## config.mk

```make
export PLATFORM = asap7
export DESIGN_NAME = prog_counter
export DESIGN_NICKNAME = d
export VERILOG_FILES = /design/src/rtl/prog_counter_pkg.sv /design/src/rtl/prog_counter_prescaler.sv /design/src/rtl/prog_counter.sv
export SDC_FILE = /design/constraint.sdc
export NUM_CORES = 1
export LEC_CHECK = 0
export BUFFER_PORTS_ARGS = -buffer_cell BUFx3_ASAP7_75t_R
export CORE_UTILIZATION = 51
export CORNER = TC
export CTS_CLUSTER_SIZE = 20
export DETAILED_ROUTE_END_ITERATION = 10
export GPL_ROUTABILITY_DRIVEN = 0
export GPL_TIMING_DRIVEN = 0
export PLACE_DENSITY = 0.78
export SETUP_SLACK_MARGIN = 50.0
export SYNTH_ARGS = -nofsm -noshare
export SYNTH_HDL_FRONTEND = slang
export SYNTH_SLANG_ARGS = --single-unit
```

## constraint.sdc

```tcl
# times in ps, capacitances in fF
create_clock -name clk_i -period 436 [get_ports clk_i]
set_clock_uncertainty 15 [all_clocks]
set_input_delay 21.8 -clock clk_i [delete_from_list [all_inputs] [get_ports clk_i]]
set_output_delay 21.8 -clock clk_i [all_outputs]
set_load 2 [all_outputs]
```

## src/rtl/prog_counter_pkg.sv

```systemverilog
// Shared mode encodings and terminal-value helpers for the programmable counter.
package prog_counter_pkg;

    // Widest counter the helper functions can describe.
    localparam int unsigned MaxWidth = 32;

    localparam logic [1:0] MODE_FREE    = 2'b00;
    localparam logic [1:0] MODE_MOD     = 2'b01;
    localparam logic [1:0] MODE_ONESHOT = 2'b10;

    typedef enum logic [1:0] {
        ModeFree    = MODE_FREE,
        ModeMod     = MODE_MOD,
        ModeOneshot = MODE_ONESHOT,
        ModeRsvd    = 2'b11
    } mode_e;

    // The reserved encoding behaves exactly like free-run.
    function automatic mode_e decode_mode(input logic [1:0] raw);
        mode_e m;
        case (raw)
            MODE_MOD:     m = ModeMod;
            MODE_ONESHOT: m = ModeOneshot;
            default:      m = ModeFree;
        endcase
        return m;
    endfunction

    function automatic logic [MaxWidth-1:0] all_ones(input int unsigned width);
        logic [MaxWidth-1:0] r;
        r = '0;
        for (int unsigned i = 0; i < MaxWidth; i++) begin
            if (i < width) begin
                r[i] = 1'b1;
            end
        end
        return r;
    endfunction

    // Value at which the counter wraps, holds or finishes.
    function automatic logic [MaxWidth-1:0] term_val(input mode_e               mode,
                                                     input logic                dir,
                                                     input logic [MaxWidth-1:0] mod_val,
                                                     input int unsigned         width);
        logic [MaxWidth-1:0] t;
        if (!dir) begin
            t = '0;
        end else if (mode == ModeFree) begin
            t = all_ones(width);
        end else begin
            t = mod_val;
        end
        return t;
    endfunction

endpackage

```

## src/rtl/prog_counter_prescaler.sv

```systemverilog
// Enable-gated clock prescaler: one tick every prescale+1 enabled cycles.
module prog_counter_prescaler #(
    parameter int unsigned PSC_W = 4
) (
    input  logic             clk_i,
    input  logic             rst_ni,
    input  logic             en_i,
    input  logic             clr_i,
    input  logic [PSC_W-1:0] prescale_i,
    output logic             tick_o
);

    logic [PSC_W-1:0] psc_cnt_q, psc_cnt_d;

    // >= rather than == so lowering prescale below the running count ticks at once.
    assign tick_o = en_i && (psc_cnt_q >= prescale_i);

    always_comb begin
        psc_cnt_d = psc_cnt_q;
        if (clr_i) begin
            psc_cnt_d = '0;
        end else if (en_i) begin
            psc_cnt_d = tick_o ? '0 : psc_cnt_q + PSC_W'(1);
        end
    end

    always_ff @(posedge clk_i or negedge rst_ni) begin
        if (!rst_ni) begin
            psc_cnt_q <= '0;
        end else begin
            psc_cnt_q <= psc_cnt_d;
        end
    end

endmodule

```

## src/rtl/prog_counter.sv

```systemverilog
// Loadable WIDTH-bit up/down counter with free-run, modulo and one-shot modes,
// prescaled stepping, terminal-count pulse and a replicated pad output-enable.
module prog_counter
    import prog_counter_pkg::*;
#(
    parameter int unsigned      WIDTH   = 8,
    parameter int unsigned      PSC_W   = 4,
    parameter logic [WIDTH-1:0] RST_VAL = '0
) (
    input  logic             clk_i,
    input  logic             rst_ni,
    input  logic             en_i,
    input  logic             load_i,
    input  logic [WIDTH-1:0] load_val_i,
    input  logic             dir_i,
    input  logic [1:0]       mode_i,
    input  logic [WIDTH-1:0] mod_val_i,
    input  logic [PSC_W-1:0] prescale_i,
    input  logic             oe_i,
    output logic [WIDTH-1:0] count_o,
    output logic [WIDTH-1:0] count_oe_o,
    output logic             tc_o,
    output logic             done_o
);

    logic [WIDTH-1:0]    count_q, count_d;
    logic                tc_q, tc_d;
    logic                done_q, done_d;
    logic                tick;
    mode_e               mode;
    logic [MaxWidth-1:0] mod_ext;
    logic [MaxWidth-1:0] term_full;
    logic [WIDTH-1:0]    term;

    prog_counter_prescaler #(
        .PSC_W (PSC_W)
    ) u_prescaler (
        .clk_i      (clk_i),
        .rst_ni     (rst_ni),
        .en_i       (en_i),
        .clr_i      (load_i),
        .prescale_i (prescale_i),
        .tick_o     (tick)
    );

    always_comb begin
        mod_ext             = '0;
        mod_ext[WIDTH-1:0]  = mod_val_i;
        mode                = decode_mode(mode_i);
        term_full           = term_val(mode, dir_i, mod_ext, WIDTH);
        term                = term_full[WIDTH-1:0];
    end

    always_comb begin
        count_d = count_q;
        tc_d    = 1'b0;
        done_d  = done_q;
        if (load_i) begin
            count_d = load_val_i;
            done_d  = 1'b0;
        end else if (tick && !done_q) begin
            if (count_q == term) begin
                case (mode)
                    ModeMod: begin
                        count_d = dir_i ? '0 : mod_val_i;
                        tc_d    = 1'b1;
                    end
                    ModeOneshot: begin
                        // Hold at the terminal value; done_q gates any later pulse.
                        done_d = 1'b1;
                        tc_d   = 1'b1;
                    end
                    default: begin
                        count_d = dir_i ? '0 : '1;
                        tc_d    = 1'b1;
                    end
                endcase
            end else begin
                count_d = dir_i ? count_q + WIDTH'(1) : count_q - WIDTH'(1);
            end
        end
    end

    always_ff @(posedge clk_i or negedge rst_ni) begin
        if (!rst_ni) begin
            count_q <= RST_VAL;
            tc_q    <= 1'b0;
            done_q  <= 1'b0;
        end else begin
            count_q <= count_d;
            tc_q    <= tc_d;
            done_q  <= done_d;
        end
    end

    assign count_o    = count_q;
    assign tc_o       = tc_q;
    assign done_o     = done_q;
    assign count_oe_o = {WIDTH{oe_i}};

endmodule

```

## asap7_excerpts/config.mk

```make
# Some lines of asap7/config.mk
# A value set with ?= is a default, which the design's own settings replace.
export DONT_USE_CELLS          = *x1p*_ASAP7* *xp*_ASAP7*
export DONT_USE_CELLS          += SDF* ICG*
export IO_PLACER_H             ?= M4
export IO_PLACER_V             ?= M5
export MIN_ROUTING_LAYER       ?= M2
export MIN_CLK_ROUTING_LAYER   ?= M4
export MAX_ROUTING_LAYER       ?= M7
```

## asap7_excerpts/tech.lef

```lef
# Some lines of asap7/lef/asap7_tech_1x_201209.lef
LAYER M1
  TYPE ROUTING ;
  DIRECTION VERTICAL ;
  PITCH 0.036 ;
  WIDTH 0.018 ;
END M1
LAYER M2
  TYPE ROUTING ;
  DIRECTION HORIZONTAL ;
  WIDTH 0.018 ;
  PITCH 0.045 0.036 ;
END M2
LAYER M3
  TYPE ROUTING ;
  DIRECTION VERTICAL ;
  PITCH 0.036 ;
  WIDTH 0.018 ;
END M3
LAYER M4
  TYPE ROUTING ;
  DIRECTION HORIZONTAL ;
  PITCH 0.048 ;
  WIDTH 0.024 ;
END M4
LAYER M5
  TYPE ROUTING ;
  DIRECTION VERTICAL ;
  PITCH 0.048 ;
  WIDTH 0.024 ;
END M5
LAYER M6
  TYPE ROUTING ;
  DIRECTION HORIZONTAL ;
  PITCH 0.064 ;
  WIDTH 0.032 ;
END M6
LAYER M7
  TYPE ROUTING ;
  DIRECTION VERTICAL ;
  PITCH 0.064 ;
  WIDTH 0.032 ;
  TYPE ROUTING ;
  DIRECTION VERTICAL ;
END M7
# Some lines of asap7/lef/asap7sc7p5t_28_R_1x_220121a.lef
SITE asap7sc7p5t
  CLASS CORE ;
  SIZE 0.054 BY 0.270 ;
END asap7sc7p5t
```

## asap7_excerpts/setRC.tcl

```tcl
# Some lines of asap7/setRC.tcl
# Resistance in kohm and capacitance in fF, per um of wire. Final timing uses extracted values instead.
set_layer_rc -layer M2 -resistance 4.62311E-02 -capacitance 1.84542E-01
set_layer_rc -layer M3 -resistance 3.63251E-02 -capacitance 1.53955E-01
set_layer_rc -layer M4 -resistance 2.03083E-02 -capacitance 1.89434E-01
set_layer_rc -layer M5 -resistance 1.93005E-02 -capacitance 1.71593E-01
set_layer_rc -layer M6 -resistance 1.18619E-02 -capacitance 1.76146E-01
set_layer_rc -layer M7 -resistance 1.25311E-02 -capacitance 1.47030E-01
set_wire_rc -signal -resistance 3.23151E-02 -capacitance 1.73323E-01
set_wire_rc -clock -resistance 5.13971E-02 -capacitance 1.44549E-01
```

## asap7_excerpts/cells.lib

```liberty
/* Excerpt of the cell library that the flow read, with its values unchanged. It holds, for a
   selection of cell families, the type with the most total area after synthesis of run 1. It also
   covers part of the worst setup path after layout of run 1. Some of that path's arcs have their
   delay table, with only the index points near the path's slews and loads. Where several tables fit
   an arc's edges, the slowest sets its delay; tables that set no delay on this path are left out.
   Further tables are examples, with their first few index points only. Units and nominal
   conditions, the same in each file, are given once. Other cells, attributes and tables are
   omitted. */
/* asap7/lib/NLDM/asap7sc7p5t_AO_RVT_TT_nldm_211120.lib.gz */
library (asap7sc7p5t_AO_RVT_TT_nldm_211120) {
  delay_model : table_lookup;
  capacitive_load_unit (1,ff);
  leakage_power_unit : "1pW";
  time_unit : "1ps";
  voltage_unit : "1V";
  input_threshold_pct_fall : 50;
  input_threshold_pct_rise : 50;
  nom_temperature : 25;
  nom_voltage : 0.7;
  output_threshold_pct_fall : 50;
  output_threshold_pct_rise : 50;
  slew_lower_threshold_pct_fall : 10;
  slew_lower_threshold_pct_rise : 10;
  slew_upper_threshold_pct_fall : 90;
  slew_upper_threshold_pct_rise : 90;
  operating_conditions (PVT_0P7V_25C) {
    process : 1;
    temperature : 25;
    voltage : 0.7;
  }
  lu_table_template (delay_template_7x7_x1) {
    variable_1 : input_net_transition;
    variable_2 : total_output_net_capacitance;
  }
  cell (AO21x1_ASAP7_75t_R) {
    area : 0.08748;
    leakage_power () {
      value : 121.333;
    }
    pin (Y) {
      direction : output;
      function : "(A1 * A2) + (B)";
      timing () {
        related_pin : "A2";
        timing_sense : positive_unate;
        timing_type : combinational;
        cell_fall (delay_template_7x7_x1) {
          index_1 ("10, 20");
          index_2 ("0.72, 1.44");
          values ( \
            "20.3209, 23.341", \
            "23.3386, 26.3504" \
          );
        }
      }
    }
    pin (A1) {
      direction : input;
      capacitance : 0.556025;
      rise_capacitance : 0.556025;
      fall_capacitance : 0.547479;
    }
    pin (A2) {
      direction : input;
      capacitance : 0.57002;
      rise_capacitance : 0.57002;
      fall_capacitance : 0.56961;
    }
    pin (B) {
      direction : input;
      capacitance : 0.570737;
      rise_capacitance : 0.56451;
      fall_capacitance : 0.570737;
    }
  }
}
/* asap7/lib/NLDM/asap7sc7p5t_INVBUF_RVT_TT_nldm_220122.lib.gz */
library (asap7sc7p5t_INVBUF_RVT_TT_nldm_211120) {
  lu_table_template (delay_template_7x7_x1) {
    variable_1 : input_net_transition;
    variable_2 : total_output_net_capacitance;
  }
  cell (INVx1_ASAP7_75t_R) {
    area : 0.04374;
    leakage_power () {
      value : 51.1588;
    }
    pin (Y) {
      direction : output;
      function : "!A";
      timing () {
        related_pin : "A";
        timing_sense : negative_unate;
        timing_type : combinational;
        cell_fall (delay_template_7x7_x1) {
          index_1 ("20, 40, 80, 160");
          index_2 ("1.44, 2.88");
          values ( \
            "13.3743, 18.4017", \
            "17.8226, 24.5832", \
            "23.7179, 33.1966", \
            "31.2389, 44.3655" \
          );
        }
      }
    }
    pin (A) {
      direction : input;
      capacitance : 0.619928;
      rise_capacitance : 0.619928;
      fall_capacitance : 0.619647;
    }
  }
}
/* asap7/lib/NLDM/asap7sc7p5t_OA_RVT_TT_nldm_211120.lib.gz */
library (asap7sc7p5t_OA_RVT_TT_nldm_211120) {
  cell (OA211x2_ASAP7_75t_R) {
    area : 0.11664;
    leakage_power () {
      value : 158.446;
    }
    pin (Y) {
      direction : output;
      function : "(A1 * B * C) + (A2 * B * C)";
    }
    pin (A1) {
      direction : input;
      capacitance : 0.488092;
      rise_capacitance : 0.483123;
      fall_capacitance : 0.488092;
    }
    pin (A2) {
      direction : input;
      capacitance : 0.516908;
      rise_capacitance : 0.516651;
      fall_capacitance : 0.516908;
    }
    pin (B) {
      direction : input;
      capacitance : 0.393812;
      rise_capacitance : 0.393812;
      fall_capacitance : 0.387549;
    }
    pin (C) {
      direction : input;
      capacitance : 0.404454;
      rise_capacitance : 0.404454;
      fall_capacitance : 0.395856;
    }
  }
}
/* asap7/lib/NLDM/asap7sc7p5t_SEQ_RVT_TT_nldm_220123.lib */
library (asap7sc7p5t_SEQ_RVT_TT_nldm_220123) {
  lu_table_template (delay_template_7x7) {
    variable_1 : input_net_transition;
    variable_2 : total_output_net_capacitance;
  }
  power_lut_template (passive_power_template_7x1) {
    variable_1 : input_transition_time;
  }
  cell (DFFASRHQNx1_ASAP7_75t_R) {
    area : 0.37908;
    leakage_power () {
      value : 288.555;
    }
    pin (QN) {
      direction : output;
      function : "IQN";
      timing () {
        related_pin : "CLK";
        timing_sense : non_unate;
        timing_type : rising_edge;
        cell_fall (delay_template_7x7) {
          index_1 ("20, 40");
          index_2 ("2.88, 5.76, 11.52");
          values ( \
            "72.3062, 85.7377, 107.359", \
            "77.9739, 91.4094, 113.046" \
          );
        }
      }
    }
    pin (CLK) {
      direction : input;
      capacitance : 0.462899;
      rise_capacitance : 0.462899;
      fall_capacitance : 0.461096;
      internal_power () {
        when : "(!D * !RESETN * !SETN * !QN)";
        rise_power (passive_power_template_7x1) {
          index_1 ("5, 10");
          values ( \
            "0.267014, 0.264108" \
          );
        }
      }
    }
    pin (D) {
      direction : input;
      capacitance : 0.561679;
      rise_capacitance : 0.561679;
      fall_capacitance : 0.558755;
    }
    pin (RESETN) {
      direction : input;
      capacitance : 0.73979;
      rise_capacitance : 0.73979;
      fall_capacitance : 0.737324;
    }
    pin (SETN) {
      direction : input;
      capacitance : 1.07945;
      rise_capacitance : 1.07724;
      fall_capacitance : 1.07945;
    }
    ff (IQN,IQNN) {
      clear : "!SETN";
      clocked_on : "CLK";
      next_state : "!D";
      preset : "!RESETN";
    }
  }
}
/* asap7/lib/NLDM/asap7sc7p5t_SIMPLE_RVT_TT_nldm_211120.lib.gz */
library (asap7sc7p5t_SIMPLE_RVT_TT_nldm_211120) {
  lu_table_template (delay_template_7x7_x1) {
    variable_1 : input_net_transition;
    variable_2 : total_output_net_capacitance;
  }
  cell (AND2x2_ASAP7_75t_R) {
    area : 0.08748;
    leakage_power () {
      value : 149.786;
    }
    pin (Y) {
      direction : output;
      function : "(A * B)";
    }
    pin (A) {
      direction : input;
      capacitance : 0.483326;
      rise_capacitance : 0.483326;
      fall_capacitance : 0.470103;
    }
    pin (B) {
      direction : input;
      capacitance : 0.526322;
      rise_capacitance : 0.526025;
      fall_capacitance : 0.526322;
    }
  }
  cell (NOR3x1_ASAP7_75t_R) {
    area : 0.16038;
    pin (Y) {
      direction : output;
      function : "(!A * !B * !C)";
      timing () {
        related_pin : "C";
        timing_sense : negative_unate;
        timing_type : combinational;
        cell_fall (delay_template_7x7_x1) {
          index_1 ("10, 20");
          index_2 ("0.72, 1.44");
          values ( \
            "13.4164, 16.0082", \
            "16.862, 19.4781" \
          );
        }
      }
    }
    pin (A) {
      direction : input;
      capacitance : 1.31584;
      rise_capacitance : 1.31584;
      fall_capacitance : 1.31276;
    }
    pin (B) {
      direction : input;
      capacitance : 1.27821;
      rise_capacitance : 1.22697;
      fall_capacitance : 1.27821;
    }
    pin (C) {
      direction : input;
      capacitance : 1.2352;
      rise_capacitance : 1.17855;
      fall_capacitance : 1.2352;
    }
  }
  cell (XNOR2x2_ASAP7_75t_R) {
    area : 0.16038;
    pin (Y) {
      direction : output;
      function : "(A * B) + (!A * !B)";
      timing () {
        related_pin : "B";
        timing_sense : negative_unate;
        timing_type : combinational;
        when : "!A";
        cell_rise (delay_template_7x7_x1) {
          index_1 ("5, 10, 20");
          index_2 ("1.44, 2.88");
          values ( \
            "28.2009, 31.5034", \
            "29.7374, 33.0178", \
            "32.7222, 36.0274" \
          );
        }
      }
    }
    pin (A) {
      direction : input;
      capacitance : 0.972655;
      rise_capacitance : 0.968393;
      fall_capacitance : 0.972655;
    }
    pin (B) {
      direction : input;
      capacitance : 0.940348;
      rise_capacitance : 0.940348;
      fall_capacitance : 0.83577;
    }
  }
}
```

Cells and area after synthesis of run 1, for the excerpt's cell types
Cells by type: DFFASRHQNx1 (count 14, area 5.307 µm²); AND2x2 (count 21, area 1.837 µm²); OA211x2 (count 13, area 1.516 µm²); INVx1 (count 27, area 1.181 µm²); AO21x1 (count 11, area 0.962 µm²); XNOR2x2 (count 6, area 0.962 µm²); NOR3x1 (count 2, area 0.321 µm²); other types (24) (count 97, area 10.279 µm²); total (count 191, area 22.366 µm²).

Worst setup path after layout of run 1, arc by arc
Extracted parasitics: loads include the wires, and delays are computed at the effective capacitance, not at the whole load.

Kind: register to register. Clock arrival at the launching flip-flop: 43.0 ps.

Arcs: DFFASRHQNx1 (pins CLK->QN, edges rise->fall, wire delay to the input 0.0 ps, slew at the input 26.9 ps, fanout 4, load 4.16 fF, cell delay 79.9 ps); FAx1 (pins A->CON, edges fall->rise, wire delay to the input 0.7 ps, slew at the input 48.7 ps, fanout 2, load 1.77 fF, cell delay 39.6 ps); INVx1 (pins A->Y, edges rise->fall, wire delay to the input 0.2 ps, slew at the input 53.8 ps, fanout 2, load 2.54 fF, cell delay 25.6 ps); FAx1 (pins A->CON, edges fall->rise, wire delay to the input 0.1 ps, slew at the input 29.7 ps, fanout 2, load 1.71 fF, cell delay 34.4 ps); INVx1 (pins A->Y, edges rise->fall, wire delay to the input 0.2 ps, slew at the input 55.2 ps, fanout 3, load 2.63 fF, cell delay 26.4 ps); OR4x1 (pins D->Y, edges fall->fall, wire delay to the input 0.3 ps, slew at the input 30.7 ps, fanout 1, load 0.59 fF, cell delay 40.6 ps); AO22x2 (pins B1->Y, edges fall->fall, wire delay to the input 0.0 ps, slew at the input 13.5 ps, fanout 1, load 1.42 fF, cell delay 28.5 ps); XNOR2x2 (pins B->Y, edges fall->rise, wire delay to the input 0.3 ps, slew at the input 12.2 ps, fanout 1, load 1.25 fF, cell delay 29.9 ps); NOR3x1 (pins C->Y, edges rise->fall, wire delay to the input 0.1 ps, slew at the input 11.6 ps, fanout 1, load 0.57 fF, cell delay 13.4 ps); AO221x1 (pins C->Y, edges fall->fall, wire delay to the input 0.0 ps, slew at the input 16.6 ps, fanout 1, load 1.06 fF, cell delay 33.8 ps); AO21x1 (pins A2->Y, edges fall->fall, wire delay to the input 0.2 ps, slew at the input 14.6 ps, fanout 1, load 0.80 fF, cell delay 22.0 ps).

Arrival: 419.5 ps. Data required time: 462.9 ps. Slack: 43.3 ps.

==> results.json, run 1 <==
{
  "status": "completed",
  "synth_compound_area_share_pct": 26.9,
  "antenna_left": 0,
  "cts.path.max_buffers": 2,
  "fin_ws_ps": 43.3,
  "grt_max_degree": 15,
  "leakage_nw": 22.8,
  "vias": 2005,
  "antenna_cells": 0,
  "p_sw_share_pct": 37.7,
  "dieHeight_um": 8.62,
  "viasPerCell": 6.53,
  "maxCapViolations": 0,
  "synth_flop_cell": "DFFASRHQNx1",
  "cts_buffers": 3,
  "grtUsagem4_pct": 2.89,
  "synth_fa_ha_area_share_pct": 1.83,
  "synthTopCellsByCount": "INVx1, AND2x2, DFFASRHQNx1",
  "switchingPower_w": 0.0000596,
  "use_m2_pct": 20.3,
  "intPower_w": 0.0000986,
  "rows": 24,
  "slew_viol_final": 0,
  "grt.busiest_layer": "M2",
  "cp.arrival_ps": 420,
  "finalWirelength_um": 519,
  "yosysMostFrequentCell": "INVx1",
  "start_util_pct": 52.4,
  "grt_pass1_vias": 1845,
  "drc": 0,
  "multi_input_area_um2": 14.5,
  "async_flop_share_pct": 100,
  "cp-start-kind": "flip-flop",
  "die_w_um": 8.62,
  "drive_gt1_share_pct": 52.9,
  "register_area_um2": 5.31,
  "critPathRequiredTime_ps": 463,
  "synth_xor_area_share_pct": 6.52,
  "synth_top_area_cell": "DFFASRHQNx1",
  "min_path_type": "input port to flip-flop",
  "critPathKind": "flip-flop to flip-flop",
  "holdPathEnd": "u_prescaler.psc_cnt_q[0]",
  "power_frac_seq_pct": 26.4,
  "finalCriticalPeriod_ps": 393,
  "worstMarginPinSlew_ps": 69.8,
  "grt_pass1_wl_um": 822,
  "yosysWarnings": 1,
  "port_buffers": 43,
  "synth_comb_area_leader": "simple AND/OR/NAND/NOR gates",
  "hold-path-cell-count": 3,
  "clockRootBuffer": "BUFx2",
  "reg2regPathDepth": 10,
  "final_cells": 307,
  "synth_cells": 191,
  "worstPathMaxFanout": 4,
  "min-delay-start": "en_i",
  "fill_cells": 260,
  "rsz0062_at_grt": "yes",
  "final_nets": 290,
  "cts_tree": "built",
  "power_density_nw_per_um2": 5430,
  "p_clk_share_pct": 17.7,
  "slew_headroom_pct": 78.2,
  "dp_slack_ps": 33.7,
  "path_clk_slew_ps": 27,
  "r2r_slack_ps": 43,
  "worstReg2RegStart": "count_o[0]",
  "hold-worst-slack_ps": 2.30,
  "cts_sinks": 14,
  "synth_area_um2": 22.4,
  "syn2layout_area_growth_pct": 30.3,
  "rr_endpoint": "count_o[7]",
  "ys_ff_latch": 14,
  "vdd_drop_max_v": 0.00116,
  "die-area_um2": 74.3,
  "synth-seq-area-share_pct": 23.7,
  "max_freq_mhz": 2550,
  "synthDistinctLibCells": 31,
  "yosysTopAreaCellShare_pct": 23.7,
  "period_share_pct": 90.1,
  "place_inst": 295,
  "grt_overflow_total": 0,
  "htreeDepth": 1,
  "finalSetupViolations": 0,
  "synthTopCellsByArea": "DFFASRHQNx1, AND2x2, OA211x2",
  "avgSynthCellArea_um2": 0.117,
  "ios": 46,
  "p_comb_share_pct": 55.9,
  "synthSimpleGateAreaFrac_pct": 29.5,
  "placed_cell_area_um2": 28.1,
  "grt.total_usage_pct": 8.57,
  "dpl.hpwl_um": 397,
  "fp.coreArea_um2": 42.7,
  "grtUsagem3_pct": 15.4,
  "critPathCaptureType": "flip-flop",
  "dr.pass1.iters": 2,
  "insertion_delay_ps": 44,
  "finalSetupTns_ps": 0,
  "hold_viol": 0,
  "final_area_um2": 29.1,
  "drt_iter0_drc": 23,
  "routedWlPerCell_um": 1.69
}
[per-layer routing]
metal,vias to the layer above,routed length (um)
M5,0,28
M1,780,-
M2,1061,202
M3,132,228
M7,-,0
M4,32,59
M6,0,0
[stage by stage]
stage | util [%] | total power (W)
after global routing | 68.3 | 0.000164
after CTS | 67.7 | 0.000157
after detailed placement | 65.8 | 0.000127
after floorplan | - | 0.000105
final | 68.3 | 0.000158
after global placement | 65.8 | 0.000126
[state kept, by name, indices dropped and copies added, names as in the netlist]
| name | flops |
|---|---|
| count_o | 8 |
| done_o | 1 |
| tc_o | 1 |
| u_prescaler.psc_cnt_q | 4 |
[layout make-up]
cell class,instances,area share (%)
Tie cell,14,2.10
Multi-Input combinational cell,132,49.7
Inverter,29,4.45
Buffer,15,4.25
Clock buffer,4,1.35
Timing Repair Buffer,51,15.1
Tap cell,48,4.80
Sequential cell,14,18.2
[power by group through the flow]
stage / clock, W / combinational [W] / sequential (W)
final: 0.0000281 / 0.0000885 / 0.0000417
after global routing: 0.0000297 / 0.0000922 / 0.0000422
after CTS: 0.0000288 / 0.0000859 / 0.0000419
after detailed placement: 0 / 0.0000839 / 0.0000428
after global placement: 0 / 0.0000836 / 0.0000427
after floorplan: 0 / 0.0000637 / 0.0000415
[layout by cell type (no fill, tap or decap), types with 3 or more instances in the layout]
| master | instances |
|---|---|
| AND4x1 | 3 |
| AO21x1 | 11 |
| DFFASRHQNx1 | 14 |
| TIEHIx1 | 14 |
| INVx1 | 27 |
| AO22x1 | 3 |
| NAND2x1 | 7 |
| OR4x1 | 8 |
| OA21x2 | 10 |
| BUFx2 | 20 |
| AND2x2 | 21 |
| XNOR2x2 | 6 |
| BUFx3 | 47 |
| OA33x2 | 4 |
| OR2x2 | 3 |
| OR3x1 | 4 |
| AND3x1 | 12 |
| OA211x2 | 13 |
| NOR2x1 | 8 |
[kinds of logic (layout without fill, tap and decap cells)]
family | after synthesis | count (layout)
AND/OR/NAND/NOR | 71 | 71
AO/OA/AOI/OAI | 50 | 50
buffers and inverters | 44 | 99
flip-flops | 14 | 14
XOR/XNOR | 9 | 9
adder cells (fa/ha/maj) | 2 | 2
other | 1 | 14
[critical path, stage by stage, from the launching register on]
cell         delay [ps]
DFFASRHQNx1          80
FAx1                 40
INVx1                26
FAx1                 34
INVx1                26
OR4x1                41
AO22x2               29
XNOR2x2              30
NOR3x1               13
AO221x1              34
AO21x1               22
[repair_timing]
item                                   in CTS  in global routing
setup buffers                               1                  3
hold buffers                                4                  0
pin swaps                                   4                  0
resized for setup                           1                  0
endpoints found under the hold margin      15                  0
setup endpoints to repair                   2                  2
[worst max path at each step]
stage          slack [ps]    endpoint       start  cells after the start
6_report               43  count_o[7]  count_o[0]                     10
5_1_grt                36  count_o[7]  count_o[0]                     10
4_1_cts                46  count_o[7]  count_o[0]                     10
3_5_place_dp           34  count_o[7]  count_o[0]                     10
3_3_place_gp           35  count_o[7]  count_o[0]                     10
2_1_floorplan          61  count_o[7]  count_o[0]                     10
(Power assumes the default switching activity.)
==> run 2, diff against run 1 <==
--- a/config.mk
+++ b/config.mk
@@ -6,13 +6,13 @@
 export NUM_CORES = 1
 export LEC_CHECK = 0
 export BUFFER_PORTS_ARGS = -buffer_cell BUFx3_ASAP7_75t_R
-export CORE_UTILIZATION = 51
+export CORE_UTILIZATION = 45
 export CORNER = TC
 export CTS_CLUSTER_SIZE = 20
 export DETAILED_ROUTE_END_ITERATION = 10
 export GPL_ROUTABILITY_DRIVEN = 0
 export GPL_TIMING_DRIVEN = 0
-export PLACE_DENSITY = 0.78
+export PLACE_DENSITY = 0.71
 export SETUP_SLACK_MARGIN = 50.0
 export SYNTH_ARGS = -nofsm -noshare
 export SYNTH_HDL_FRONTEND = slang
==> run 2 against run 1 <==
  * Register-to-register slack better by 20 ps
  * Die area up 10%
  * First-iteration DRC count up 140%
  * Via count up 1.1%
  * Critical path type unchanged
  * Highest routed layer unchanged
==> results.json, run 2 (synthesis results as in run 1) <==
{
  "cts_buffers": 3,
  "finalSetupTns_ps": 0,
  "leakage_nw": 22.9,
  "drc": 0,
  "placed_cell_area_um2": 28.2,
  "multi_input_area_um2": 14.5,
  "critPathCaptureType": "flip-flop",
  "htreeDepth": 1,
  "start_util_pct": 47.2,
  "viasPerCell": 6.54,
  "slew_viol_final": 0,
  "slew_headroom_pct": 79.2,
  "finalWirelength_um": 531,
  "fin_ws_ps": 63.1,
  "cp.arrival_ps": 401,
  "insertion_delay_ps": 43,
  "max_stage_delay_ps": 73,
  "finalCriticalPeriod_ps": 373,
  "vdd_drop_max_v": 0.00144,
  "grt_overflow_total": 0,
  "rr_endpoint": "count_o[7]",
  "path_clk_slew_ps": 28,
  "worstReg2RegStart": "count_o[0]",
  "die_w_um": 9.05,
  "ios": 46,
  "crit_chain": "FAx1 -> INVx1 -> FAx1 -> INVx1 -> BUFx3 -> AO31x2 -> AO22x2 -> XNOR2x2 -> NOR3x1 -> AO221x1 -> AO21x1",
  "cp.depth": 11,
  "dp_slack_ps": 33.1,
  "finalSetupViolations": 0,
  "status": "completed",
  "drt_iter0_drc": 55,
  "crit_family": "compound AO/OA/AOI/OAI gates",
  "max_freq_mhz": 2680,
  "die-area_um2": 81.9,
  "hold_viol": 0,
  "routedWlPerCell_um": 1.71,
  "grt_pass1_wl_um": 828,
  "cpMaxStageDelayCell": "DFFASRHQNx1",
  "final_area_um2": 29.3,
  "clockRootBuffer": "BUFx2",
  "maxCapViolations": 0,
  "largest_reg_flops": 8,
  "totalPowerFinal_w": 0.000160,
  "cp-start-kind": "flip-flop",
  "port_buffers": 43,
  "cts_tree": "built",
  "grt_pass1_vias": 1891,
  "syn2layout_area_growth_pct": 31.0,
  "dieHeight_um": 9.05,
  "rsz0062_at_grt": "no",
  "min_path_type": "input port to flip-flop",
  "rows": 25,
  "dpl.hpwl_um": 421,
  "drive_gt1_share_pct": 53.1,
  "worstMarginPinSlew_ps": 66.5,
  "hold-path-cell-count": 3,
  "grt.total_usage_pct": 8.10,
  "critPathKind": "flip-flop to flip-flop",
  "worstPathMaxFanout": 3,
  "power_density_nw_per_um2": 5450,
  "fill_cells": 291,
  "cts.path.max_buffers": 2,
  "fp.coreArea_um2": 47.4,
  "period_share_pct": 85.5,
  "antenna_left": 0,
  "mostFrequentLayoutCells": "BUFx3, INVx1, AND2x2",
  "cts_sinks": 14,
  "crit_buf_inv": 3,
  "antenna_cells": 0,
  "vias": 2027,
  "register_area_um2": 5.31,
  "holdPathEnd": "u_prescaler.psc_cnt_q[2]",
  "critPathRequiredTime_ps": 464,
  "final_nets": 291,
  "layout.cells.most_common": "BUFx3",
  "min-delay-start": "en_i",
  "grt_max_degree": 15,
  "r2r_slack_ps": 63,
  "reg2regPathDepth": 11,
  "dr.pass1.iters": 4
}
## run 2: changes by cell type in the layout (fill, tap and decap cells not counted)
cell,previous run,this run
BUFx3,47,48
## run 2: layout make-up
type / count / area share, %
buffer: 15 / 4.23
clock buffer: 4 / 1.34
inverter: 29 / 4.43
multi-input combinational: 132 / 49.5
sequential: 14 / 18.1
tap: 50 / 4.98
tie: 14 / 2.09
timing repair buffer: 52 / 15.3
## run 2: worst min-delay path: stages
cell and delay (ps):
BUFx3 15, NOR2x1 17, AO21x1 24
## run 2: stage by stage
stage | hold WS (ps) | std cells | utilization [%]
3_5_place_dp | 8.80 | 297 | 59.4
5_1_grt | 1.54 | 310 | 61.8
4_1_cts | 0.683 | 308 | 61.4
3_3_place_gp | 8.58 | 297 | 59.4
6_report | 2.62 | 310 | 61.8
2_1_floorplan | -14.4 | 204 | -
## run 2: where the power goes
group | internal, W | switching, W
Sequential | 0.0000343 | 0.00000718
Clock | 0.0000147 | 0.0000132
Combinational | 0.0000503 | 0.0000399
Total | 0.0000993 | 0.0000603
## run 2: worst max path at each step
stage / start / endpoint
finish: count_o[0] / count_o[7]
floorplan: count_o[0] / count_o[7]
detailed placement: count_o[0] / count_o[7]
global route: count_o[0] / count_o[7]
CTS: count_o[0] / count_o[7]
global placement: count_o[0] / count_o[7]
## run 2: what timing repair did
item                                   4_1_cts  5_1_grt
setup buffers                                3        2
pin swaps                                    1        2
hold buffers                                 4        0
resized for setup                            0        1
setup endpoints to repair                    2        1
endpoints found under the hold margin       15        0
## run 2: routing by layer
layer | track usage, % | share of wire, % | up-vias | wire length (um)
M2 | 18.9 | 37 | 1069 | 199
M4 | 2.84 | 12 | 24 | 66
M6 | 0 | 0 | 0 | 0
M5 | 2.22 | 3.8 | 0 | 20
M7 | 0 | 0 | - | 0
M1 | - | - | 781 | -
M3 | 15.6 | 46 | 153 | 244
==> run 3, diff against run 2 <==
--- a/config.mk
+++ b/config.mk
@@ -16,4 +16,6 @@
 export SETUP_SLACK_MARGIN = 50.0
 export SYNTH_ARGS = -nofsm -noshare
 export SYNTH_HDL_FRONTEND = slang
+export SYNTH_HIERARCHICAL = 1
+export SYNTH_MINIMUM_KEEP_SIZE = 0
 export SYNTH_SLANG_ARGS = --single-unit
==> constraint.sdc (replaced) <==
# times in ps, capacitances in fF
create_clock -name clk_i -period 302 [get_ports clk_i]
set_clock_uncertainty 15 [all_clocks]
set_input_delay 15.1 -clock clk_i [delete_from_list [all_inputs] [get_ports clk_i]]
set_output_delay 15.1 -clock clk_i [all_outputs]
set_load 2 [all_outputs]
==> run 3 against run 2 <==
  * First-iteration DRC count grew 45%
  * Highest routed layer unchanged
  * The run now ends with negative setup slack unresolved
  * Sequential share of layout area shrank 4.8 points
  * Via count grew 41%
==> results.json, run 3 <==
{
  "status": "finished with violations",
  "failed_checks": "negative setup slack",
  "insertion_delay_ps": 44,
  "final_area_um2": 40.0,
  "finalWirelength_um": 788,
  "synthTopCellsByArea": "DFFASRHQNx1, OA211x2, AO211x2",
  "ios": 46,
  "worstMarginPinSlew_ps": 78.8,
  "dr_wl_m3_um": 392,
  "synth_cells": 238,
  "intPower_w": 0.000184,
  "worstReg2RegStart": "count_o[0]",
  "cts_tree": "built",
  "fp.coreArea_um2": 62.2,
  "async_flop_share_pct": 100,
  "finalSetupViolations": 9,
  "max_freq_mhz": 3070,
  "power_frac_seq_pct": 17.9,
  "fill_cells": 387,
  "synth_area_um2": 28.7,
  "leakage_nw": 34.2,
  "cp-start-kind": "flip-flop",
  "worstPathMaxFanout": 6,
  "cp.arrival_ps": 342,
  "drive_gt1_share_pct": 63.7,
  "hold_viol": 0,
  "reg2regPathDepth": 8,
  "grt_overflow_total": 0,
  "dpl.hpwl_um": 549,
  "vdd_drop_max_v": 0.00186,
  "ys_ff_latch": 14,
  "placed_cell_area_um2": 35.0,
  "slew_headroom_pct": 75.4,
  "p_clk_share_pct": 13.8,
  "avgSynthCellArea_um2": 0.121,
  "viasPerCell": 7.08,
  "synth_top_area_cell": "DFFASRHQNx1",
  "p_sw_share_pct": 38.9,
  "final_cells": 402,
  "crit_family": "compound AO/OA/AOI/OAI gates",
  "cts.path.max_buffers": 2,
  "rows": 29,
  "die-area_um2": 99.8,
  "die_w_um": 9.99,
  "synth-seq-area-share_pct": 18.5,
  "routedWlPerCell_um": 1.96,
  "fin_ws_ps": -23.7,
  "critPathCaptureType": "flip-flop",
  "layout.cells.most_common": "BUFx3",
  "register_area_um2": 5.31,
  "cts_sinks": 14,
  "critPathKind": "flip-flop to flip-flop",
  "critPathRequiredTime_ps": 318,
  "cts_buffers": 3,
  "p_comb_share_pct": 68.4,
  "crit_path_start": "count_o[0]",
  "yosysWarnings": 33,
  "wl_m2_um": 269,
  "crit_buf_inv": 3,
  "largest_reg_flops": 8,
  "mostFrequentLayoutCells": "BUFx3, BUFx2, INVx1",
  "vias": 2848,
  "rsz0062_at_grt": "yes",
  "drc": 0,
  "period_share_pct": 108,
  "yosysMostFrequentCell": "INVx1",
  "min_path_type": "input port to asynchronous set/reset pin",
  "grt_pass1_wl_um": 1250,
  "dr.pass1.iters": 4,
  "maxCapViolations": 0,
  "wl_m4_um": 82,
  "grt.total_usage_pct": 9.72,
  "yosysTopAreaCellShare_pct": 18.5,
  "antenna_cells": 0,
  "start_util_pct": 46.2,
  "place_inst": 352,
  "synthTopCellsByCount": "INVx1, AND2x2, OA211x2",
  "crit_chain": "BUFx6f -> INVx4 -> OA211x2 -> OA33x2 -> AND5x2 -> OAI21x1 -> BUFx3 -> AO31x2",
  "r2r_slack_ps": -24,
  "final_nets": 374,
  "syn2layout_area_growth_pct": 39.2,
  "dieHeight_um": 9.99,
  "path_clk_slew_ps": 29,
  "synthDistinctLibCells": 40,
  "port_buffers": 44,
  "clockRootBuffer": "BUFx2",
  "switchingPower_w": 0.000117,
  "htreeDepth": 1,
  "finalCriticalPeriod_ps": 326,
  "power_density_nw_per_um2": 7540,
  "cpMaxStageDelayCell": "DFFASRHQNx1",
  "antenna_left": 0,
  "rr_endpoint": "count_o[6]",
  "synth_flop_cell": "DFFASRHQNx1",
  "multi_input_area_um2": 20.1,
  "grt_pass1_vias": 2671,
  "grt_max_degree": 15,
  "drt_iter0_drc": 80,
  "slew_viol_final": 0,
  "max_stage_delay_ps": 68
}
==> run 3: worst max path at each step <==
stage	to	slack [ps]	depth (start not counted)
3_3_place_gp	count_o[5]	-56	7
5_1_grt	count_o[6]	-27	8
6_report	count_o[6]	-24	8
2_1_floorplan	count_o[0]	-31	7
4_1_cts	count_o[0]	-17	9
3_5_place_dp	count_o[5]	-57	7
==> run 3: cell type report <==
class | count | area share [%]
Multi-Input combinational cell | 168 | 50.2
Timing Repair Buffer | 90 | 20.0
Buffer | 24 | 5.94
Tie cell | 14 | 1.53
Tap cell | 58 | 4.23
Clock buffer | 4 | 0.984
Sequential cell | 14 | 13.3
Inverter | 30 | 3.90
==> run 3: kinds of logic after synthesis <==
| group | Yosys count | synth area share (%) |
|---|---|---|
| simple gates | 87 | 29.4 |
| compound gates | 69 | 33.1 |
| buf+inv | 54 | 11.9 |
| flops | 14 | 18.5 |
| xor+xnor | 10 | 5.63 |
| fa+ha+maj | 2 | 1.17 |
| other cells | 2 | 0.304 |
==> run 3: power groups by stage <==
stage               Sequential, W   Clock, W  Combinational (W)
floorplan               0.0000558          0           0.000127
CTS                     0.0000539  0.0000415           0.000203
global route            0.0000544  0.0000434           0.000213
detailed placement      0.0000566          0           0.000162
global placement        0.0000564          0           0.000161
finish                  0.0000539  0.0000415           0.000206
==> run 3: repair_timing <==
| action | 4_1_cts | 5_1_grt |
|---|---|---|
| setup buffers | 29 | 1 |
| cloned | 1 | 0 |
| pin swaps | 11 | 2 |
| endpoints found under the setup margin | 12 | 14 |
| hold endpoints to repair | 22 | 1 |
| gates resized for setup | 20 | 3 |
| hold buffers | 14 | 1 |
==> run 3: through the flow <==
stage	util, %	hold slack (ps)	setup slack [ps]	power (W)	TNS [ps]
after floorplan	-	-21.1	-30.7	0.000183	-160
after global placement	56.3	1.80	-56.4	0.000218	-347
after detailed placement	56.3	2.12	-57.5	0.000218	-353
after CTS	64.0	0.592	-16.9	0.000298	-113
after global routing	64.3	0.558	-26.5	0.000311	-195
final	64.3	1.37	-23.7	0.000302	-151
==> run 3: routing by layer <==
metal  vias to the layer above  part of all wire [%]  track usage (%)
M1                        1079                     -                -
M2                        1490                    34             21.0
M3                         224                    50             20.3
M4                          55                    10             2.63
M5                           0                   5.6             2.87
M6                           0                     0                0
M7                           -                     0                0
==> run 3: tightest hold or removal path, delay by kind of cell <==
| kind | cells | cell delay (ps) |
|---|---|---|
| buffers and inverters | 4 | 82 |
